This run uses the ASAP7 PDK with modified .lib files. The gates' delay, capacitance and power values were changed, so the results differ from those of the original ASAP7. The other PDK files (.lef, .gds, wire RC) are unchanged.

### src/rtl/stream_crypt_pkg.sv
// rtl/stream_crypt_pkg.sv - shared constants for the LFSR stream cipher
package stream_crypt_pkg;

  localparam int          BEAT_CNT_W   = 16;
  localparam logic [15:0] DEFAULT_TAPS = 16'hB400;
  localparam logic [15:0] DEFAULT_SEED = 16'hACE1;

endpackage

### src/rtl/lfsr_step_n.sv
// rtl/lfsr_step_n.sv - combinational Fibonacci LFSR advanced STEPS shifts at once
module lfsr_step_n
  import stream_crypt_pkg::*;
#(
  parameter int                LFSR_W = 16,
  parameter logic [LFSR_W-1:0] TAPS   = LFSR_W'(DEFAULT_TAPS),
  parameter int                STEPS  = 8
) (
  input  logic [LFSR_W-1:0] state_i,
  output logic [LFSR_W-1:0] state_o
);

  logic [LFSR_W-1:0] walk;

  always_comb begin
    walk = state_i;
    for (int i = 0; i < STEPS; i++) begin
      walk = {walk[LFSR_W-2:0], ^(walk & TAPS)};
    end
    state_o = walk;
  end

endmodule

### src/rtl/lfsr_stream_crypt.sv
// rtl/lfsr_stream_crypt.sv - LFSR keystream XOR cipher, 1-cycle registered stream; STREAM_ZERO_GUARD_EN rejects zero seeds
module lfsr_stream_crypt
  import stream_crypt_pkg::*;
#(
  parameter int                DATA_W         = 8,
  parameter int                LFSR_W         = 16,
  parameter logic [LFSR_W-1:0] TAPS           = LFSR_W'(DEFAULT_TAPS),
  parameter logic [LFSR_W-1:0] SEED           = LFSR_W'(DEFAULT_SEED),
  parameter int                REKEY_INTERVAL = 0
) (
  input  logic                  clk,
  input  logic                  rst_n,
  input  logic                  seed_load,
  input  logic [LFSR_W-1:0]     seed_in,
  input  logic                  s_valid,
  output logic                  s_ready,
  input  logic [DATA_W-1:0]     s_data,
  input  logic                  s_last,
  output logic                  m_valid,
  input  logic                  m_ready,
  output logic [DATA_W-1:0]     m_data,
  output logic                  m_last,
  output logic [BEAT_CNT_W-1:0] beat_cnt,
  output logic                  seed_err
);

  localparam logic [BEAT_CNT_W-1:0] REKEY_LAST = BEAT_CNT_W'(REKEY_INTERVAL - 1);

  logic [LFSR_W-1:0]     state_q, state_d, key_q, key_d, stepped, load_key;
  logic [DATA_W-1:0]     m_data_q, m_data_d;
  logic [BEAT_CNT_W-1:0] cnt_q, cnt_d;
  logic                  m_valid_q, m_valid_d, m_last_q, m_last_d, seed_err_q, seed_err_d;
  logic                  accept, drain, resync, zero_hit;

  lfsr_step_n #(.LFSR_W(LFSR_W), .TAPS(TAPS), .STEPS(DATA_W)) u_step (
    .state_i (state_q),
    .state_o (stepped)
  );

`ifdef STREAM_ZERO_GUARD_EN
  assign zero_hit = (seed_in == '0);
  assign load_key = zero_hit ? SEED : seed_in;
`else
  assign zero_hit = 1'b0;
  assign load_key = seed_in;
`endif

  assign s_ready = (!m_valid_q || m_ready) && !seed_load;
  assign accept  = s_valid && s_ready;
  assign drain   = m_valid_q && m_ready;
  assign resync  = s_last || ((REKEY_INTERVAL != 0) && (cnt_q == REKEY_LAST));

  always_comb begin
    state_d    = state_q;
    key_d      = key_q;
    cnt_d      = cnt_q;
    m_valid_d  = m_valid_q;
    m_data_d   = m_data_q;
    m_last_d   = m_last_q;
    seed_err_d = 1'b0;
    // A key load blocks accepts but lets an in-flight output beat complete.
    if (seed_load) begin
      key_d      = load_key;
      state_d    = load_key;
      cnt_d      = '0;
      seed_err_d = zero_hit;
      if (drain) m_valid_d = 1'b0;
    end else if (accept) begin
      m_data_d  = s_data ^ state_q[DATA_W-1:0];
      m_last_d  = s_last;
      m_valid_d = 1'b1;
      state_d   = resync ? key_q : stepped;
      cnt_d     = resync ? '0 : cnt_q + BEAT_CNT_W'(1);
    end else if (drain) begin
      m_valid_d = 1'b0;
    end
  end

  always_ff @(posedge clk or negedge rst_n) begin
    if (!rst_n) begin
      state_q    <= SEED;
      key_q      <= SEED;
      cnt_q      <= '0;
      m_valid_q  <= 1'b0;
      m_data_q   <= '0;
      m_last_q   <= 1'b0;
      seed_err_q <= 1'b0;
    end else begin
      state_q    <= state_d;
      key_q      <= key_d;
      cnt_q      <= cnt_d;
      m_valid_q  <= m_valid_d;
      m_data_q   <= m_data_d;
      m_last_q   <= m_last_d;
      seed_err_q <= seed_err_d;
    end
  end

  assign m_valid  = m_valid_q;
  assign m_data   = m_data_q;
  assign m_last   = m_last_q;
  assign beat_cnt = cnt_q;
  assign seed_err = seed_err_q;

endmodule
### config.mk
export PLATFORM = asap7
export DESIGN_NAME = lfsr_stream_crypt
export DESIGN_NICKNAME = d
export VERILOG_FILES = /design/src/rtl/stream_crypt_pkg.sv /design/src/rtl/lfsr_step_n.sv /design/src/rtl/lfsr_stream_crypt.sv
export SDC_FILE = /design/constraint.sdc
export NUM_CORES = 1
export LEC_CHECK = 0
export BUFFER_PORTS_ARGS = -buffer_cell BUFx2_ASAP7_75t_R
export CORE_MARGIN = 1
export CORE_UTILIZATION = 57
export CORNER = WC
export DETAILED_ROUTE_END_ITERATION = 8
export GPL_TIMING_DRIVEN = 0
export PLACE_DENSITY_LB_ADDON = 0.3
export SKIP_CTS_REPAIR_TIMING = 1
export SLEW_MARGIN = 20
export SYNTH_ARGS = -nofsm -noshare
export SYNTH_HDL_FRONTEND = slang
export SYNTH_HIERARCHICAL = 1
export SYNTH_MINIMUM_KEEP_SIZE = 0
export SYNTH_SLANG_ARGS = --single-unit
export WC_NLDM_LIB_FILES = /design/modified/asap7sc7p5t_AO_RVT_SS_nldm_211120.lib /design/modified/asap7sc7p5t_INVBUF_RVT_SS_nldm_220122.lib /design/modified/asap7sc7p5t_OA_RVT_SS_nldm_211120.lib /design/modified/asap7sc7p5t_SIMPLE_RVT_SS_nldm_211120.lib /design/modified/asap7sc7p5t_SEQ_RVT_SS_nldm_220123.lib
### constraint.sdc
# times in ps, capacitances in fF
create_clock -name clk -period 440 [get_ports clk]
set_input_delay 88 -clock clk [delete_from_list [all_inputs] [get_ports clk]]
set_output_delay 88 -clock clk [all_outputs]
set_load 3 [all_outputs]
### asap7_excerpts/config.mk
# Excerpt of asap7/config.mk
# A value set with ?= is a default, which the design's own settings replace.
export DONT_USE_CELLS          = *x1p*_ASAP7* *xp*_ASAP7*
export DONT_USE_CELLS          += SDF* ICG*
export IO_PLACER_H             ?= M4
export IO_PLACER_V             ?= M5
export MIN_ROUTING_LAYER       ?= M2
export MIN_CLK_ROUTING_LAYER   ?= M4
export MAX_ROUTING_LAYER       ?= M7
### asap7_excerpts/tech.lef
# Excerpt of asap7/lef/asap7_tech_1x_201209.lef
LAYER M2
  TYPE ROUTING ;
  DIRECTION HORIZONTAL ;
  WIDTH 0.018 ;
  PITCH 0.045 0.036 ;
END M2
LAYER M3
  TYPE ROUTING ;
  DIRECTION VERTICAL ;
  PITCH 0.036 ;
  WIDTH 0.018 ;
END M3
LAYER M4
  TYPE ROUTING ;
  DIRECTION HORIZONTAL ;
  PITCH 0.048 ;
  WIDTH 0.024 ;
END M4
LAYER M5
  TYPE ROUTING ;
  DIRECTION VERTICAL ;
  PITCH 0.048 ;
  WIDTH 0.024 ;
END M5
LAYER M6
  TYPE ROUTING ;
  DIRECTION HORIZONTAL ;
  PITCH 0.064 ;
  WIDTH 0.032 ;
END M6
LAYER M7
  TYPE ROUTING ;
  DIRECTION VERTICAL ;
  PITCH 0.064 ;
  WIDTH 0.032 ;
  TYPE ROUTING ;
  DIRECTION VERTICAL ;
END M7
# Excerpt of asap7/lef/asap7sc7p5t_28_R_1x_220121a.lef
SITE asap7sc7p5t
  CLASS CORE ;
  SIZE 0.054 BY 0.270 ;
END asap7sc7p5t
### asap7_excerpts/setRC.tcl
# Excerpt of asap7/setRC.tcl
# Resistance in kohm and capacitance in fF, per um of wire. Final timing uses extracted values instead.
set_layer_rc -layer M2 -resistance 4.62311E-02 -capacitance 1.84542E-01
set_layer_rc -layer M3 -resistance 3.63251E-02 -capacitance 1.53955E-01
set_layer_rc -layer M4 -resistance 2.03083E-02 -capacitance 1.89434E-01
set_layer_rc -layer M5 -resistance 1.93005E-02 -capacitance 1.71593E-01
set_layer_rc -layer M6 -resistance 1.18619E-02 -capacitance 1.76146E-01
set_layer_rc -layer M7 -resistance 1.25311E-02 -capacitance 1.47030E-01
set_wire_rc -signal -resistance 3.23151E-02 -capacitance 1.73323E-01
set_wire_rc -clock -resistance 5.13971E-02 -capacitance 1.44549E-01
### asap7_excerpts/modified/cells.lib
/* Modified .lib (not the original ASAP7 values) */
/* An excerpt, not the whole library; the values are the modified ones that the flow read. It holds,
   for a selection of cell families, the type with the most total area after synthesis of the first
   run. Some cells of the worst setup path after synthesis of the first run are included. Some of
   that path's arcs have their delay table, with only the index points near the path's slews and
   loads. The other tables are samples, cut to their first index points. Units and nominal
   conditions, the same in each file, are given once. Everything else is left out. */
/* /design/modified/asap7sc7p5t_AO_RVT_SS_nldm_211120.lib (modified) */
library (asap7sc7p5t_AO_RVT_SS_nldm_211120) {
  delay_model : table_lookup;
  capacitive_load_unit (1,ff);
  leakage_power_unit : "1pW";
  time_unit : "1ps";
  voltage_unit : "1V";
  input_threshold_pct_fall : 50;
  input_threshold_pct_rise : 50;
  nom_voltage : 0.63;
  output_threshold_pct_fall : 50;
  output_threshold_pct_rise : 50;
  slew_lower_threshold_pct_fall : 10;
  slew_lower_threshold_pct_rise : 10;
  slew_upper_threshold_pct_fall : 90;
  slew_upper_threshold_pct_rise : 90;
  lu_table_template (delay_template_7x7_x1) {
    variable_1 : input_net_transition;
    variable_2 : total_output_net_capacitance;
  }
  power_lut_template (power_template_7x7_x1) {
    variable_1 : input_transition_time;
    variable_2 : total_output_net_capacitance;
  }
  cell (AO21x1_ASAP7_75t_R) {
    area : 0.08748;
    leakage_power () {
      value : 1021.16;
    }
    pin (Y) {
      direction : output;
      function : "(A1 * A2) + (B)";
      timing () {
        related_pin : "A1";
        timing_sense : positive_unate;
        timing_type : combinational;
        cell_rise (delay_template_7x7_x1) {
          index_1 ("5, 10");
          index_2 ("0.72, 1.44, 2.88");
          values ( \
            "28.9459, 35.1054, 46.4535", \
            "30.4271, 36.5903, 47.9368" \
          );
        }
      }
      internal_power () {
        related_pin : "B";
        when : "(!A1 * !A2)";
        rise_power (power_template_7x7_x1) {
          index_1 ("5, 10");
          index_2 ("0.72, 1.44");
          values ( \
            "0.161006, 0.166288", \
            "0.156343, 0.161829" \
          );
        }
      }
    }
    pin (A1) {
      direction : input;
      capacitance : 0.535086;
      rise_capacitance : 0.535086;
      fall_capacitance : 0.527342;
    }
    pin (A2) {
      direction : input;
      capacitance : 0.549382;
      rise_capacitance : 0.549135;
      fall_capacitance : 0.549382;
    }
    pin (B) {
      direction : input;
      capacitance : 0.550307;
      rise_capacitance : 0.546355;
      fall_capacitance : 0.550307;
    }
  }
}
/* /design/modified/asap7sc7p5t_INVBUF_RVT_SS_nldm_220122.lib (modified) */
library (asap7sc7p5t_INVBUF_RVT_SS_nldm_211120) {
  lu_table_template (delay_template_7x7_x1) {
    variable_1 : input_net_transition;
    variable_2 : total_output_net_capacitance;
  }
  cell (BUFx2_ASAP7_75t_R) {
    area : 0.0729;
    leakage_power () {
      value : 924.091;
    }
    pin (Y) {
      direction : output;
      function : "A";
    }
    pin (A) {
      direction : input;
      capacitance : 0.5065;
      rise_capacitance : 0.5065;
      fall_capacitance : 0.506375;
    }
  }
  cell (BUFx6f_ASAP7_75t_R) {
    area : 0.1458;
    pin (Y) {
      direction : output;
      function : "A";
      timing () {
        related_pin : "A";
        timing_sense : positive_unate;
        timing_type : combinational;
        cell_rise (delay_template_7x7_x1) {
          index_1 ("40, 80, 160, 320");
          index_2 ("5.76, 11.52");
          values ( \
            "31.6781, 37.5589", \
            "39.9243, 45.8887", \
            "51.5896, 57.7348", \
            "67.3051, 73.9171" \
          );
        }
      }
    }
    pin (A) {
      direction : input;
      capacitance : 1.11924;
      rise_capacitance : 1.11924;
      fall_capacitance : 1.11802;
    }
  }
  cell (INVx1_ASAP7_75t_R) {
    area : 0.04374;
    leakage_power () {
      value : 537.44;
    }
    pin (Y) {
      direction : output;
      function : "!A";
      timing () {
        related_pin : "A";
        timing_sense : negative_unate;
        timing_type : combinational;
        cell_rise (delay_template_7x7_x1) {
          index_1 ("5, 10, 20");
          index_2 ("0.72, 1.44");
          values ( \
            "13.8111, 20.3264", \
            "16.2706, 22.8309", \
            "21.1419, 27.84" \
          );
        }
      }
    }
    pin (A) {
      direction : input;
      capacitance : 0.654006;
      rise_capacitance : 0.654006;
      fall_capacitance : 0.653267;
    }
  }
}
/* /design/modified/asap7sc7p5t_OA_RVT_SS_nldm_211120.lib (modified) */
library (asap7sc7p5t_OA_RVT_SS_nldm_211120) {
  lu_table_template (delay_template_7x7_x1) {
    variable_1 : input_net_transition;
    variable_2 : total_output_net_capacitance;
  }
  cell (OA21x2_ASAP7_75t_R) {
    area : 0.10206;
    pin (Y) {
      direction : output;
      function : "(A1 * B) + (A2 * B)";
      timing () {
        related_pin : "A1";
        timing_sense : positive_unate;
        timing_type : combinational;
        cell_fall (delay_template_7x7_x1) {
          index_1 ("20, 40, 80");
          index_2 ("1.44, 2.88, 5.76");
          values ( \
            "43.4776, 49.2627, 58.7231", \
            "48.6511, 54.398, 63.8664", \
            "57.0506, 63.1234, 72.7921" \
          );
        }
      }
    }
    pin (A1) {
      direction : input;
      capacitance : 0.589956;
      rise_capacitance : 0.584581;
      fall_capacitance : 0.589956;
    }
    pin (A2) {
      direction : input;
      capacitance : 0.624363;
      rise_capacitance : 0.624363;
      fall_capacitance : 0.623467;
    }
    pin (B) {
      direction : input;
      capacitance : 0.611349;
      rise_capacitance : 0.611349;
      fall_capacitance : 0.604379;
    }
  }
  cell (OAI21x1_ASAP7_75t_R) {
    area : 0.11664;
    leakage_power () {
      value : 1260.08;
    }
    pin (Y) {
      direction : output;
      function : "(!A1 * !A2) + (!B)";
      timing () {
        related_pin : "A2";
        timing_sense : negative_unate;
        timing_type : combinational;
        cell_rise (delay_template_7x7_x1) {
          index_1 ("10, 20, 40");
          index_2 ("5.76, 11.52");
          values ( \
            "52.833, 92.554", \
            "55.6843, 95.4651", \
            "61.1966, 101.003" \
          );
        }
      }
    }
    pin (A1) {
      direction : input;
      capacitance : 1.18248;
      rise_capacitance : 1.18248;
      fall_capacitance : 1.17125;
    }
    pin (A2) {
      direction : input;
      capacitance : 1.00552;
      rise_capacitance : 1.00552;
      fall_capacitance : 1.00337;
    }
    pin (B) {
      direction : input;
      capacitance : 1.34269;
      rise_capacitance : 1.34164;
      fall_capacitance : 1.34269;
    }
  }
}
/* /design/modified/asap7sc7p5t_SIMPLE_RVT_SS_nldm_211120.lib (modified) */
library (asap7sc7p5t_SIMPLE_RVT_SS_nldm_211120) {
  lu_table_template (delay_template_7x7_x1) {
    variable_1 : input_net_transition;
    variable_2 : total_output_net_capacitance;
  }
  power_lut_template (power_template_7x7_x1) {
    variable_1 : input_transition_time;
    variable_2 : total_output_net_capacitance;
  }
  cell (AND2x2_ASAP7_75t_R) {
    area : 0.08748;
    leakage_power () {
      value : 2077.78;
    }
    pin (Y) {
      direction : output;
      function : "(A * B)";
      internal_power () {
        related_pin : "B";
        rise_power (power_template_7x7_x1) {
          index_1 ("5, 10, 20");
          index_2 ("1.44, 2.88");
          values ( \
            "0.177725, 0.185469", \
            "0.175552, 0.182783", \
            "0.171007, 0.177704" \
          );
        }
      }
    }
    pin (A) {
      direction : input;
      capacitance : 0.501196;
      rise_capacitance : 0.501196;
      fall_capacitance : 0.489612;
    }
    pin (B) {
      direction : input;
      capacitance : 0.549235;
      rise_capacitance : 0.548675;
      fall_capacitance : 0.549235;
    }
  }
  cell (AND3x1_ASAP7_75t_R) {
    area : 0.08748;
    pin (Y) {
      direction : output;
      function : "(A * B * C)";
      timing () {
        related_pin : "C";
        timing_sense : positive_unate;
        timing_type : combinational;
        cell_rise (delay_template_7x7_x1) {
          index_1 ("5, 10, 20, 40");
          index_2 ("0.72, 1.44");
          values ( \
            "29.7254, 34.8573", \
            "30.7807, 35.9114", \
            "32.5888, 37.6958", \
            "35.8734, 41.0002" \
          );
        }
      }
    }
    pin (A) {
      direction : input;
      capacitance : 0.614508;
      rise_capacitance : 0.612692;
      fall_capacitance : 0.614508;
    }
    pin (B) {
      direction : input;
      capacitance : 0.572469;
      rise_capacitance : 0.572469;
      fall_capacitance : 0.562222;
    }
    pin (C) {
      direction : input;
      capacitance : 0.571584;
      rise_capacitance : 0.571584;
      fall_capacitance : 0.559357;
    }
  }
  cell (NAND2x1_ASAP7_75t_R) {
    area : 0.08748;
    leakage_power () {
      value : 520.149;
    }
    pin (Y) {
      direction : output;
      function : "(!A) + (!B)";
      timing () {
        related_pin : "A";
        timing_sense : negative_unate;
        timing_type : combinational;
        cell_rise (delay_template_7x7_x1) {
          index_1 ("5, 10");
          index_2 ("0.72, 1.44, 2.88");
          values ( \
            "12.8318, 16.9005, 24.8667", \
            "14.2412, 18.345, 26.3441" \
          );
        }
      }
    }
    pin (A) {
      direction : input;
      capacitance : 1.00814;
      rise_capacitance : 1.00814;
      fall_capacitance : 0.972738;
    }
    pin (B) {
      direction : input;
      capacitance : 1.00764;
      rise_capacitance : 1.00754;
      fall_capacitance : 1.00764;
    }
  }
  cell (NOR2x1_ASAP7_75t_R) {
    area : 0.08748;
    leakage_power () {
      value : 662.74;
    }
    pin (Y) {
      direction : output;
      function : "(!A * !B)";
      timing () {
        related_pin : "A";
        timing_sense : negative_unate;
        timing_type : combinational;
        cell_rise (delay_template_7x7_x1) {
          index_1 ("5, 10");
          index_2 ("0.72, 1.44, 2.88");
          values ( \
            "15.0603, 20.0824, 30.017", \
            "16.8229, 21.8823, 31.8577" \
          );
        }
      }
    }
    pin (A) {
      direction : input;
      capacitance : 0.921401;
      rise_capacitance : 0.89483;
      fall_capacitance : 0.921401;
    }
    pin (B) {
      direction : input;
      capacitance : 0.936541;
      rise_capacitance : 0.936541;
      fall_capacitance : 0.934852;
    }
  }
  cell (OR3x1_ASAP7_75t_R) {
    area : 0.08748;
    leakage_power () {
      value : 805.166;
    }
    pin (Y) {
      direction : output;
      function : "(A) + (B) + (C)";
      timing () {
        related_pin : "B";
        timing_sense : positive_unate;
        timing_type : combinational;
        cell_rise (delay_template_7x7_x1) {
          index_1 ("10, 20, 40");
          index_2 ("0.72, 1.44");
          values ( \
            "19.1146, 23.4428", \
            "22.1829, 26.501", \
            "27.3596, 31.7524" \
          );
        }
      }
    }
    pin (A) {
      direction : input;
      capacitance : 0.472294;
      rise_capacitance : 0.472294;
      fall_capacitance : 0.471658;
    }
    pin (B) {
      direction : input;
      capacitance : 0.439377;
      rise_capacitance : 0.433706;
      fall_capacitance : 0.439377;
    }
    pin (C) {
      direction : input;
      capacitance : 0.439825;
      rise_capacitance : 0.432141;
      fall_capacitance : 0.439825;
    }
  }
  cell (TIEHIx1_ASAP7_75t_R) {
    area : 0.04374;
    leakage_power () {
      value : 1.10595;
    }
    pin (H) {
      direction : output;
      function : "1";
    }
  }
  cell (XNOR2x2_ASAP7_75t_R) {
    area : 0.16038;
    leakage_power () {
      value : 2558.37;
    }
    pin (Y) {
      direction : output;
      function : "(A * B) + (!A * !B)";
      timing () {
        related_pin : "A";
        timing_sense : positive_unate;
        timing_type : combinational;
        when : "B";
        cell_rise (delay_template_7x7_x1) {
          index_1 ("5, 10");
          index_2 ("1.44, 2.88, 5.76");
          values ( \
            "31.9036, 37.7915, 47.9646", \
            "33.2277, 39.1176, 49.2917" \
          );
        }
      }
    }
    pin (A) {
      direction : input;
      capacitance : 0.983388;
      rise_capacitance : 0.982501;
      fall_capacitance : 0.983388;
    }
    pin (B) {
      direction : input;
      capacitance : 0.936082;
      rise_capacitance : 0.936082;
      fall_capacitance : 0.843276;
    }
  }
}
/* /design/modified/asap7sc7p5t_SEQ_RVT_SS_nldm_220123.lib (modified) */
library (asap7sc7p5t_SEQ_RVT_SS_nldm_220123) {
  lu_table_template (delay_template_7x7) {
    variable_1 : input_net_transition;
    variable_2 : total_output_net_capacitance;
  }
  power_lut_template (passive_power_template_7x1) {
    variable_1 : input_transition_time;
  }
  cell (DFFASRHQNx1_ASAP7_75t_R) {
    area : 0.37908;
    leakage_power () {
      value : 2042.24;
    }
    pin (QN) {
      direction : output;
      function : "IQN";
      timing () {
        related_pin : "CLK";
        timing_sense : non_unate;
        timing_type : rising_edge;
        cell_fall (delay_template_7x7) {
          index_1 ("5, 10");
          index_2 ("2.88, 5.76");
          values ( \
            "105.972, 126.933", \
            "107.865, 128.812" \
          );
        }
      }
    }
    pin (CLK) {
      direction : input;
      capacitance : 0.412283;
      rise_capacitance : 0.412283;
      fall_capacitance : 0.411726;
      internal_power () {
        when : "(!D * !RESETN * !SETN * !QN)";
        rise_power (passive_power_template_7x1) {
          index_1 ("5, 10, 20");
          values ( \
            "0.282316, 0.280226, 0.276914" \
          );
        }
      }
    }
    pin (D) {
      direction : input;
      capacitance : 0.50142;
      rise_capacitance : 0.50142;
      fall_capacitance : 0.495608;
    }
    pin (RESETN) {
      direction : input;
      capacitance : 0.668824;
      rise_capacitance : 0.668824;
      fall_capacitance : 0.666013;
    }
    pin (SETN) {
      direction : input;
      capacitance : 0.975089;
      rise_capacitance : 0.975089;
      fall_capacitance : 0.974605;
    }
    ff (IQN,IQNN) {
      clear : "!SETN";
      clocked_on : "CLK";
      next_state : "!D";
      preset : "!RESETN";
    }
  }
}
The following results are with the modified .lib, not the original.
## Word-level counts from Yosys, hierarchy flattened

Index checks and enable logic that the tools add are counted.

| cells by class | value |
|---|---|
| mux-type cells | 9 |
| $add $sub $neg | 1 |
| reductions and logical operators | 16 |
| bitwise logic cells | 2 |

Operators by type and width:

| kind | count |
|---|---|
| $reduce_xor 16->1 | 8 |
| $mux 16 | 6 |
| $add 16x1->16 const B | 1 |
| $xor 8x8->8 | 1 |
| $logic_and 1x1->1 | 3 |
| $mux 1 | 3 |
| $logic_not 1->1 | 2 |
| $reduce_and 2->1 | 1 |
| $reduce_bool 2->1 | 1 |
| $logic_or 1x1->1 | 1 |
| $not 1->1 | 1 |

| storage, ports and cells | value |
|---|---|
| bits of input ports | 30 |
| output and inout port bits | 28 |
| word-level logic and storage cells | 34 |
| register bits | 58 |

## Logic depth before layout (Yosys ltp)

Gate-level depths: netlist of the first run.

| logic depth | value |
|---|---|
| word-level depth | 6 |
| mapped depth | 6 |
| mapped depth without buffers | 5 |

## Modules after synthesis

Netlist of the first run, hierarchy kept.

Modules (own cells, without submodules):

| module | sequential area each (µm²) | cells an instance | times used | area an instance (µm²) |
|---|---|---|---|---|
| lfsr_stream_crypt | 21.987 | 307 | 1 | 43.857 |
| lfsr_step_n | 0.000 | 28 | 1 | 3.966 |

## Least setup slack after synthesis of the first run

No wires, ideal clock.

| timing path | value |
|---|---|
| kind | register to register |
| start | register m_valid_q (netlist: m_valid) |
| end | register cnt_q[11] (netlist: beat_cnt[11]) |
| required time | 404.6 ps |
| arrival time | 346.8 ps |
| path buffers | 2 |
| setup time | 35.4 ps |
| cell stages (with the launch flop) | 7 |
| setup slack | 57.8 ps |
| period minus slack after synthesis | 382.2 ps |
| cell sequence | DFFASRHQNx1 OA21x2 BUFx6f OAI21x1 BUFx6f OR3x1 AND3x1 |

| between the ends | value |
|---|---|
| longest elaborated chain between the ends | 5 |

RTL lines:

| what | line | source |
|---|---|---|
| start: declaration | lfsr_stream_crypt.sv:32 | `logic m_valid_q, m_valid_d, m_last_q, m_last_d, seed_err_q, seed_err_d;` |
| start signal: assignment | lfsr_stream_crypt.sv:92 | `m_valid_q <= m_valid_d;` |
| $logic_not 1->1 | lfsr_stream_crypt.sv:48 | `assign s_ready = (!m_valid_q \|\| m_ready) && !seed_load;` |
| $logic_or 1x1->1 | lfsr_stream_crypt.sv:48 |  |
| $logic_and 1x1->1 | lfsr_stream_crypt.sv:48 |  |
| $logic_and 1x1->1 | lfsr_stream_crypt.sv:49 | `assign accept = s_valid && s_ready;` |
| $reduce_bool 2->1 (no source line) | - |  |
| end signal: assignment | lfsr_stream_crypt.sv:91 | `cnt_q <= cnt_d;` |
| end: declaration | lfsr_stream_crypt.sv:31 | `logic [BEAT_CNT_W-1:0] cnt_q, cnt_d;` |

Every way passes these cells.
A chain may end at the register's enable or synchronous reset.

## Worst setup path in the final report of the first run

| timing path | value |
|---|---|
| start | register m_valid_q (netlist: m_valid) |
| end | register state_q[8] |

| between the ends | value |
|---|---|
| longest elaborated chain between the ends | 5 |

RTL lines:

| what | line | source |
|---|---|---|
| $logic_not 1->1 | lfsr_stream_crypt.sv:48 |  |
| $logic_or 1x1->1 | lfsr_stream_crypt.sv:48 |  |
| $logic_and 1x1->1 | lfsr_stream_crypt.sv:48 |  |
| $logic_and 1x1->1 | lfsr_stream_crypt.sv:49 |  |
| $reduce_bool 2->1 (no source line) | - |  |
| end signal: assignment | lfsr_stream_crypt.sv:89 | `state_q <= state_d;` |
| end: declaration | lfsr_stream_crypt.sv:29 | `logic [LFSR_W-1:0] state_q, state_d, key_q, key_d, stepped, load_key;` |

Every way passes these cells.

## Use of the excerpt's cells after synthesis of the first run

Cells by type:

| cell type | count | total area (µm²) |
|---|---|---|
| DFFASRHQNx1 | 58 | 21.987 |
| AO21x1 | 43 | 3.762 |
| AND2x2 | 32 | 2.799 |
| INVx1 | 58 | 2.537 |
| XNOR2x2 | 15 | 2.406 |
| BUFx2 | 21 | 1.531 |
| AND3x1 | 17 | 1.487 |
| OAI21x1 | 9 | 1.050 |
| OA21x2 | 8 | 0.816 |
| OR3x1 | 9 | 0.787 |
| NOR2x1 | 5 | 0.437 |
| NAND2x1 | 4 | 0.350 |
| BUFx6f | 2 | 0.292 |
| TIEHIx1 | 1 | 0.044 |
| types not in the excerpt (15) | 53 | 7.538 |
| all cells | 335 | 47.822 |

## Worst setup path after synthesis of the first run, arc by arc

No wires, ideal clock.

| start of the path | value |
|---|---|
| kind | register to register |
| clock arrival at the launching flip-flop | 0.0 ps |

Arc by arc:

| cell type | timing arc | edge in and out | slew at the input (ps) | load (fF) | cell delay (ps) |
|---|---|---|---|---|---|
| DFFASRHQNx1 | CLK to QN | rise to fall | 0.0 | 3.00 | 105.0 |
| OA21x2 | A1 to Y | fall to fall | 62.5 | 1.12 | 52.1 |
| BUFx6f | A to Y | fall to fall | 19.0 | 5.65 | 27.6 |
| OAI21x1 | A2 to Y | fall to rise | 14.7 | 7.07 | 63.2 |
| BUFx6f | A to Y | rise to rise | 119.7 | 7.01 | 47.0 |
| OR3x1 | B to Y | rise to rise | 23.0 | 0.57 | 22.1 |
| AND3x1 | C to Y | rise to rise | 13.4 | 0.50 | 29.8 |

| at the end point | value |
|---|---|
| arrival time | 346.8 ps |
| required time | 404.6 ps |
| setup slack | 57.8 ps |

The following results are with the modified .lib, not the original.
==> results list, run 1 <==
- Class of the worst hold path: in -> async
- Die height: 11.16 um
- The signal on the critical path passes through OA21x2, BUFx6f, NOR2x1, BUFx2, AO221x1.
* WP data required: 487 ps
- M3 routed WL: 431 um
- CTS placed an instance of BUFx2_ASAP7_75t_R at the clock tree root.
- Cell Count Post-Placement: 515
* Area growth from synthesis to final layout: 21.83%
- Initial DRC count: 93
* Pin count of the biggest net entering global routing: 23
- Share of synthesized cell area in full adder, half adder and majority cells: 0
- In this run the tool buffered the top-level ports with 55 buffer cells.
- H-tree Lvls: 3
- Most common library cell in the layout ignoring fill and taps: BUFx2_ASAP7_75t_R
* Beginning of the critical path: m_valid$_DFF_PN0_
- Setup violation total in the final timing report: 0
* Total clock buffers created by CTS: 9
- Number of max-slew violations in the final report: 0
* Overall die area: 124.5 um2
- Final hold violation count: 0
- Antenna diode instance count: 0
* Routed WL per cell: 1.743 um
* Starting utilization of the core area: 0.5881
- Number of distinct library cell variants in the gate-level netlist after synthesis: 29
* Net Sw Frac: 0.2683
* Clock share of power: 0.256
- The die is 11.16 um wide.
- The share of total power dissipated in combinational logic is 0.327.
* Gr usage total: 0.09567
- Area share of xor/xnor cells in the synthesized design: 0.1009
- Across all hold checks on the routed design, the worst slack comes to 3.701 ps.
- Area fraction of the dominant cell type after synthesis: 0.4598
- Simple-gate portion of the synthesized area: 0.1445
- The final route contains 3398 vias.
- Counting every instance in the synthesized netlist gives 335.
* Measured slew at the worst slew-check pin: 145.0 ps
- Site row count: 33
- GP Congestion: 0.5910
* Power dissipated by switching net loads: 0.00009303 W
- Power per cell area: 5950 nW/um2
- Summing every instance area after synthesis gives 47.82 um2.
* Clk_skew: 7.010 ps
- DPL Wire Length: 709.2 um
- Yosys printed 33 warnings.
- Tmin final: 416.9 ps
- In the routed design, unresolved DRC markers number 0.
* Setup Total Neg Slack: 0 ps
* Unrepaired setup endpoints after global routing: false
- CTS tree: done
- The share of total power dissipated in sequential elements is 0.417.
* M4 WL post-DR: 115 um
- I/O pin count: 58
- At the end of the flow the core is filled with cells to 0.7165.
- Post-Route WL: 924 um
* Reg-to-reg critical path startpoint: m_valid$_DFF_PN0_
* Insertion delay to the later sink of the worst-skew pair: 78 ps
- Top delay family on crit path: flip-flops
- Buffer depth of the longest clock path: 2
* Remaining Overflow, GRT: 0
- Timing would allow up to 2399 MHz.
- Peak fanout along the critical path: 10
- Data arrives at the worst endpoint at 464 ps.
- P_leak: 344.0 nW
* Max-slew headroom: 0.5470
- CTS saw 58 sinks.
- Cell with the largest stage delay on the worst path: DFFASRHQNx1_ASAP7_75t_R
- Clock-pin slew was measured on the worst setup and hold paths at 37 ps.
- Via count of the first global-routing pass: 3224
* Run status: completed
- Final antenna-violating net count: 0
- The fraction of the mapped netlist area in compound gates is 0.1976.
- Detailed-routing wirelength on M2: 333 um
- In the final layout, the share of cells above drive strength 1 is 0.3534.
* Most frequent cells in the layout: 84 x BUFx2_ASAP7_75t_R, 58 x INVx1_ASAP7_75t_R, 58 x DFFASRHQNx1_ASAP7_75t_R, 58 x TIEHIx1_ASAP7_75t_R, 43 x AO21x1_ASAP7_75t_R
- The internal power of the cells totals 0.0002533 W.
- Sequential share of the synthesized area: 0.4598
* First-pass GRT wire length: 1.505 mm
* Dominant cell type by area after synthesis: DFFASRHQNx1_ASAP7_75t_R
* TritonRoute pass-1 iters: 4
- Post-layout power: 0.0003467 W
- On the worst path, the slowest cell contributes a delay of 120 ps.
* Largest family of logic cells by synthesized area: compound AO/OA/AOI/OAI gates
- The critical path is of the reg -> reg type.
- In this run the standard cell core region covers 81.31 um2.
- Number of synthesized register bits: 58
- Portion of the clock cycle consumed by the worst path in the final layout: 0.9474
- Across the VDD grid, the largest voltage drop is 0.002442 V.
- After synthesis, the mean cell area works out to 0.1428 um2.
- Non-filler cells, final: 530
- After the last flow step, the layout net total stands at 490.
- The worst setup path is captured at a flop.
- Cells taking the most area after synthesis: DFFASRHQNx1_ASAP7_75t_R 46%, AO21x1_ASAP7_75t_R 7.9%, AND2x2_ASAP7_75t_R 5.9%
* Post-detailed-route via-to-cell ratio: 6.411
- Crit path launch type: flop
- Buf+Inv Stages, Crit Path: 2
- Number of max-capacitance violations reported: 0
[registers in the layout, summed over array words and instances (netlist names)]
signal and cells:
m_last 1, m_valid 1, m_data 8, state_q 16, key_q 16, beat_cnt 16
[Yosys cell counts, drive strengths merged]
cell type / n
INV: 60
DFFASRHQN: 58
AO21: 43
AND2: 32
BUF: 24
XNOR2: 24
AND3: 17
AO221: 16
OAI21: 9
OR3: 9
OA21: 8
OA211: 6
NOR2: 5
XOR2: 5
NAND2: 4
OR4: 4
AO31: 2
NOR3: 2
OR5: 2
AOI21: 1
AOI221: 1
OR2: 1
TIEHI: 1
TIELO: 1
[per-stage QoR]
stage / worst slack, ps / area [um2]
after floorplan: 57.83 / 50.32
after global placement: 33.28 / 56.25
after detailed placement: 31.94 / 56.79
after CTS: 25.73 / 58.26
after global routing: 11.80 / 58.26
final: 23.14 / 58.26
[power by group through the flow]
stage / logic [W] / registers (W) / clock network [W]
3_5_place_dp: 0.000113 / 0.000148 / 0
5_1_grt: 0.000118 / 0.000145 / 0.0000931
4_1_cts: 0.000113 / 0.000145 / 0.0000890
2_1_floorplan: 0.0000924 / 0.000147 / 0
3_3_place_gp: 0.000111 / 0.000148 / 0
6_report: 0.000113 / 0.000145 / 0.0000886
[path summary, 6_finish.rpt]
kind                                                end  depth (start not counted)  slack, ps
max in group asynchronous       state_q[15]$_DFFE_PN1P_                          3        301
worst min-delay path              m_data[5]$_DFFE_PN0P_                          1          4
worst max register to register   state_q[8]$_DFFE_PN0P_                          5         23
worst max-delay path             state_q[8]$_DFFE_PN0P_                          5         23
worst min register to register        m_valid$_DFF_PN0_                          1         99
min in group clk                      m_valid$_DFF_PN0_                          2         20
[logic make-up after synthesis]
family          after synthesis
other cells                   2
xor+xnor                     29
flops                        58
compound gates               86
buf+inv                      84
simple gates                 76
[routing by layer]
metal | vias to the layer above | part of all wire | GRT usage
M1 | 1259 | - | -
M2 | 1826 | 0.36 | 0.2229
M3 | 269 | 0.47 | 0.1849
M4 | 44 | 0.12 | 0.02417
M5 | 0 | 0.045 | 0.03867
M6 | 0 | 0 | 0
M7 | - | 0 | 0
[cell type report]
class,instances,area (um2)
well taps,66,1.925
fillers,440,23.05
multi-input cells,191,21.18
inverters,60,2.654
repair buffers,57,4.549
flip-flops and latches,58,21.99
plain buffers,24,1.910
clock inverters,2,0.1166
clock buffers,13,1.356
tie cells,59,2.581
No activity file was read; power rests on OpenSTA's default activity.
==> run 2, diff against run 1 <==
- SYNTH_HIERARCHICAL: 1 -> not set
- SYNTH_MINIMUM_KEEP_SIZE: 0 -> not set
The following results are with the modified .lib, not the original.
==> results list, run 2 <==
- Run status: completed
- The library cells used most frequently in the layout, excluding fill and tap cells, are 80 x BUFx2_ASAP7_75t_R, 58 x DFFASRHQNx1_ASAP7_75t_R, 58 x TIEHIx1_ASAP7_75t_R, 46 x INVx1_ASAP7_75t_R, 29 x AO21x1_ASAP7_75t_R.
- The clock passes through at most 2 buffers.
- Area fraction of the dominant cell type after synthesis: 0.4757
* Pin count of the biggest net entering global routing: 27
- Clock transition at the registers of the reported paths: 38 ps
- Clock tree synthesis found a total of 58 sinks.
- Site row count: 33
- Die height: 11.00 um
- Counting distinct cell types in the post-synthesis netlist gives 26.
- The startpoint identified for the worst register-to-register timing path is beat_cnt[3]$_DFFE_PN0P_.
- Syn Inst Count: 311
- The smallest clock period supported by the final layout is computed as 421.8 ps.
- Dominant cell type by area after synthesis: DFFASRHQNx1_ASAP7_75t_R
- DIE WIDTH: 11.00 um
* Critical path capture point type: flop
- For this run, asynchronously set or reset flops after synthesis account for 1.000.
* Final hold violation count: 0
- In this run the clock root is driven by a BUFx2_ASAP7_75t_R.
- Static timing analysis puts the maximum clock frequency at 2371 MHz.
* Vias post-DR: 3377
* Initial DRC count: 108
- H-tree Lvls: 3
- In the detailed route, the total length drawn on M4 is 118 um.
* Area growth from synthesis to final layout: 23.00%
* Max rail drop VDD: 0.002215 V
- In this run the static leakage power is 327.4 nW.
- Buffers placed on the I/O ports in this run total 56.
* DPL Wire Length: 686 um
- Worst Reg-to-Reg Cells: 5
- The first TritonRoute pass finished after 4 iterations.
- Setup Total Neg Slack: 0 ps
- In this run the power density over the cells is 5970 nW/um2.
- Most used DFF post-synth: DFFASRHQNx1_ASAP7_75t_R
* Crit path launch type: flop
- Max-slew headroom: 0.6940
- Gr usage total: 0.09507
- The setup check on the worst reg-to-reg path leaves a slack of 18 ps.
- Sorting the synthesized cells by how often they occur yields 58 x DFFASRHQNx1_ASAP7_75t_R, 46 x INVx1_ASAP7_75t_R, 30 x AO21x1_ASAP7_75t_R, 26 x XNOR2x2_ASAP7_75t_R, 18 x NOR2x1_ASAP7_75t_R.
- Via count of the first global-routing pass: 3200
- After detailed routing, the wire length on M2 is 319 um.
- The first global-routing pass estimated 1.468 mm of wire.
- Setup ws final: 18.18 ps
- In this run the worst path has a maximum fanout of 10.
- Measured slew at the worst slew-check pin: 97.93 ps
- Post-Route WL: 923 um
* GP Congestion: 0.5278
- CP Data Arrival Time: 466 ps
- Remaining Overflow, GRT: 0
- Starting utilization of the core area: 0.5787
- Of the cells placed in the final design, the portion with a size suffix greater than 1 is 0.3634.
* Post-layout power: 0.0003394 W
- After detailed routing, the number of vias per cell comes to 6.635.
- Dividing the synthesized area by the synthesized cell count gives 0.1486 um2.
* Setup violation total in the final timing report: 0
- YS warnings: 1
- The tool flagged a number of max-cap violations equal to 0.
- TritonCTS built the clock tree.
* I/O pin count: 58
- For the final database, setup skew stands at 7.265 ps.
- The library cell used most frequently in the layout, excluding fill and tap cells, is BUFx2_ASAP7_75t_R.
* Core area: 79.87 um2
* Final antenna-violating net count: 0
- The worst setup path is of the reg -> reg kind.
* Overall die area: 121.1 um2
- The endpoint identified for the worst register-to-register timing path is beat_cnt[11]$_DFFE_PN0P_.
- Routed WL per cell: 1.813 um
- Class of the worst hold path: in -> async
- WP data required: 484 ps
- The most critical setup path has its endpoint at beat_cnt[11]$_DFFE_PN0P_.
* Unrepaired setup endpoints after global routing: false
- Antenna diode instance count: 0
* Top Layer Used: M5
* Most instantiated library cell after synthesis: DFFASRHQNx1_ASAP7_75t_R
* Number of max-slew violations in the final report: 0
- Number of synthesized register bits: 58
- M3 routed WL: 448 um
* Total clock buffers created by CTS: 9
* Cells taking the most area after synthesis: DFFASRHQNx1_ASAP7_75t_R 48%, XNOR2x2_ASAP7_75t_R 9.0%, AO21x1_ASAP7_75t_R 5.7%
- Insertion delay to the later sink of the worst-skew pair: 79 ps
- Count of nets after finishing: 468
* Beginning of the critical path: beat_cnt[3]$_DFFE_PN0P_
- Pre-CTS setup slack: 12.66 ps
- After detailed routing, the number of remaining DRC violations is 0.
* Portion of the clock cycle consumed by the worst path in the final layout: 0.9587
- The mapped netlist covers 46.22 um2.
- The share of the Yosys chip area taken by registers is 0.4757.
## run 2: changes by cell type after synthesis, sizes merged, moves of 3 or more
cell,before,now
BUF,24,16
NAND2,4,15
OR2,1,4
AOI21,1,4
NOR2,5,18
AO21,43,30
OAI21,9,13
INV,60,47
AND3,17,8
AND2,32,15
OA21,8,3
OA211,6,17
## run 2: logic make-up (layout without fill, tap and decap cells)
family | Yosys count | count (layout) | synth area share
AO/OA/AOI/OAI | 84 | 84 | 0.2035
other | 2 | 59 | 0.001893
AND/OR/NAND/NOR | 75 | 75 | 0.1445
XOR/XNOR | 29 | 29 | 0.1006
flip-flops | 58 | 58 | 0.4757
buffers and inverters | 63 | 138 | 0.07382
## run 2: worst max-delay path, stage by stage (launching register included)
cell and delay (ps):
DFFASRHQNx1_ASAP7_75t_R 120, OR5x1_ASAP7_75t_R 78, AO21x2_ASAP7_75t_R 69, BUFx3_ASAP7_75t_R 49
OR3x1_ASAP7_75t_R 45, AOI21x1_ASAP7_75t_R 23
## run 2: routing by layer
metal	global-route usage	vias to the layer above
M7	0	-
M3	0.1899	254
M5	0.03056	0
M4	0.03536	51
M1	-	1230
M6	0	0
M2	0.2110	1842
## run 2: through the flow
step	instance area [um2]	cells	util	hold slack, ps
finish	56.85	509	0.7118	14.52
global route	56.85	509	0.7118	8.355
global placement	54.72	490	0.6851	90.43
CTS	56.76	508	0.7107	-6.329
floorplan	48.71	368	-	44.30
detailed placement	55.32	492	0.6926	86.42
## run 2: how the worst min path moves through the flow
stage                                    endpoint               start  slack, ps
after global placement         m_last$_DFFE_PN0P_  m_last$_DFFE_PN0P_         90
after floorplan              key_q[0]$_DFFE_PN1P_               rst_n         44
final                     beat_cnt[2]$_DFFE_PN0P_               rst_n         15
after detailed placement  beat_cnt[2]$_DFFE_PN0P_               rst_n         86
after global routing      beat_cnt[2]$_DFFE_PN0P_               rst_n          8
after CTS                 beat_cnt[2]$_DFFE_PN0P_               rst_n         -6
## run 2: report_power, final
part | leakage, nW | switching [W] | total (W) | internal (W)
clock | 11.0 | 0.0000417 | 0.0000863 | 0.0000446
combinational | 251 | 0.0000399 | 0.000104 | 0.0000637
sequential | 65.6 | 0.00000963 | 0.000149 | 0.000140
## run 2: final cells by class
class	count	area (um2)
inverters	47	2.085
plain buffers	16	1.327
fillers	415	23.02
multi-input cells	188	20.75
flip-flops and latches	58	21.99
clock inverters	2	0.1166
repair buffers	59	4.753
clock buffers	14	1.327
tie cells	59	2.581
well taps	66	1.925
==> run 3, diff against run 2 <==
- CORE_UTILIZATION: 57 -> 50
- GPL_ROUTABILITY_DRIVEN: not set -> 0
The following results are with the modified .lib, not the original.
==> results list, run 3 (same netlist as run 2, synthesis figures left out) <==
- Run status: completed
* Overall die area: 134.9 um2
- Most frequent cells in the layout: 82 x BUFx2_ASAP7_75t_R, 58 x DFFASRHQNx1_ASAP7_75t_R, 58 x TIEHIx1_ASAP7_75t_R, 46 x INVx1_ASAP7_75t_R, 29 x AO21x1_ASAP7_75t_R
- The root buffer cell chosen for the clock tree is BUFx2_ASAP7_75t_R.
* Max rail drop VDD: 0.002309 V
* Area growth from synthesis to final layout: 23.22%
* Peak fanout along the critical path: 10
- Power per cell area: 5880 nW/um2
- The analysis attributes to cell leakage a power of 327.2 nW.
- Setup violation total in the final timing report: 0
* Count of nets after finishing: 469
- Buffers placed on the I/O ports in this run total 56.
- Of the cells placed in the final design, the portion with a size suffix greater than 1 is 0.3649.
* H-tree Lvls: 3
- Portion of the clock cycle consumed by the worst path in the final layout: 0.9560
* Cell with the largest stage delay on the worst path: DFFASRHQNx1_ASAP7_75t_R
- Die height: 11.61 um
- Summed over all nets, the half-perimeter wirelength after detailed placement is 685.5 um.
- Clock transition at the registers of the reported paths: 38 ps
* Total clock buffers created by CTS: 9
- Measured slew at the worst slew-check pin: 100.6 ps
* Site row count: 35
- For this configuration, the core starts out at a cell density of 0.5117.
- After detailed routing, the number of vias per cell comes to 6.541.
* Unrepaired setup endpoints after global routing: false
* Pin count of the biggest net entering global routing: 25
- Max-cap violations in this run came to 0.
* Crit path launch type: flop
- Data on the critical path is required at its endpoint by 487 ps.
- Reg-to-reg critical path startpoint: beat_cnt[3]$_DFFE_PN0P_
* Reg2Reg Setup Slack: 19 ps
* Non-filler cells, final: 514
- Core area: 90.32 um2
* Worst Path Class, Setup: reg -> reg
- Counting cells, the worst reg-to-reg path comes to 5.
- In this run the count of I/O pins placed on the die edge is 58.
* Number of max-slew violations in the final report: 0
- The final route contains 3362 vias.
- Clk_skew: 7.301 ps
- Clock tree sinks: 58
- After detailed routing, the average wire length per cell comes to 1.817 um.
- Class of the worst hold path: in -> async
* TritonRoute pass-1 iters: 4
* Crit Reg-Reg Endpoint: beat_cnt[11]$_DFFE_PN0P_
- Across every metal layer, demand over resource in global routing totals 0.08682.
- The number of antenna diodes in the final layout is 0.
- TritonCTS built the clock tree.
* Utilization of the core after routing: 0.6305
- Hold slack: 17.34 ps
* Final antenna-violating net count: 0
* Residual DRC count: 0
- The via count of the first global-routing pass came to 3136.
- Remaining Overflow, GRT: 0
- The worst setup path is captured at a flop.
- The number of hold-slack violations in the final timing report came to 0.
- Buffer depth of the longest clock path: 2
* Crit-path cells: OR5x1, AO21x2, BUFx3, OR3x1, AOI21x1
* Most common library cell in the layout ignoring fill and taps: BUFx2_ASAP7_75t_R
- For the final routed database, the setup TNS stands at 0 ps.
* Initial DRC count: 108
- Insertion delay to the later sink of the worst-skew pair: 79 ps
* Longest individual stage delay on the worst path: 120 ps
* DIE WIDTH: 11.61 um
* F_max: 2377 MHz
- Post-Route WL: 934 um
* First-pass GRT wire length: 1.488 mm
- The worst pin sits at a relative slew slack of 0.6856.
- Data arrives at the worst endpoint at 467 ps.
* Tmin final: 420.6 ps
- Including well taps, the total number of placed cells is 496.
run 3: cell count changes in the layout (fill, tap and decap cells not counted), sizes merged:
cell,before,now
BUF,89,90
run 3: stage by stage:
stage                     setup slack [ps]  instance area [um2]  total power [W]
final                                19.37                56.95        0.0003349
after global routing                 9.863                56.95        0.0003444
after CTS                            7.642                56.79        0.0003353
after detailed placement             13.05                55.43        0.0002558
after global placement               19.58                54.84        0.0002534
after floorplan                      46.41                48.71        0.0002342
run 3: cell type report:
type | count | area, um2
inverters | 47 | 2.085
well taps | 70 | 2.041
plain buffers | 16 | 1.327
clock inverters | 2 | 0.1312
flip-flops and latches | 58 | 21.99
repair buffers | 60 | 4.826
tie cells | 59 | 2.581
clock buffers | 14 | 1.225
fillers | 491 | 33.37
multi-input cells | 188 | 20.75
run 3: worst max-delay path by stage:
stage	start	end	slack, ps
finish	beat_cnt[3]$_DFFE_PN0P_	beat_cnt[11]$_DFFE_PN0P_	19
global route	beat_cnt[2]$_DFFE_PN0P_	beat_cnt[11]$_DFFE_PN0P_	10
CTS	beat_cnt[3]$_DFFE_PN0P_	beat_cnt[11]$_DFFE_PN0P_	8
detailed placement	beat_cnt[3]$_DFFE_PN0P_	beat_cnt[11]$_DFFE_PN0P_	13
global placement	m_valid$_DFF_PN0_	beat_cnt[9]$_DFFE_PN0P_	20
floorplan	beat_cnt[3]$_DFFE_PN0P_	beat_cnt[11]$_DFFE_PN0P_	46
run 3: per-layer routing:
| layer | GRT usage | routed length [um] |
|---|---|---|
| M2 | 0.2002 | 337 |
| M3 | 0.1695 | 450 |
| M4 | 0.02217 | 98 |
| M6 | 0 | 0 |
| M7 | 0 | 0 |
| M5 | 0.03551 | 46 |
run 3: worst max-delay path: cells and delay by family, from the launching register on:
kind	cells	cell delay [ps]
AOI/OAI and AO/OA	2	92
buffers and inverters	1	50
and+or+nand+nor	2	124
DFF	1	120
run 3: where the power goes:
| group | internal (W) | switching, W | total (W) | leakage [nW] |
|---|---|---|---|---|
| logic | 0.0000637 | 0.0000399 | 0.000104 | 251 |
| registers | 0.000140 | 0.00000960 | 0.000149 | 65.6 |
| clock network | 0.0000400 | 0.0000418 | 0.0000818 | 10.1 |
| total | 0.000243 | 0.0000913 | 0.000335 | 327 |
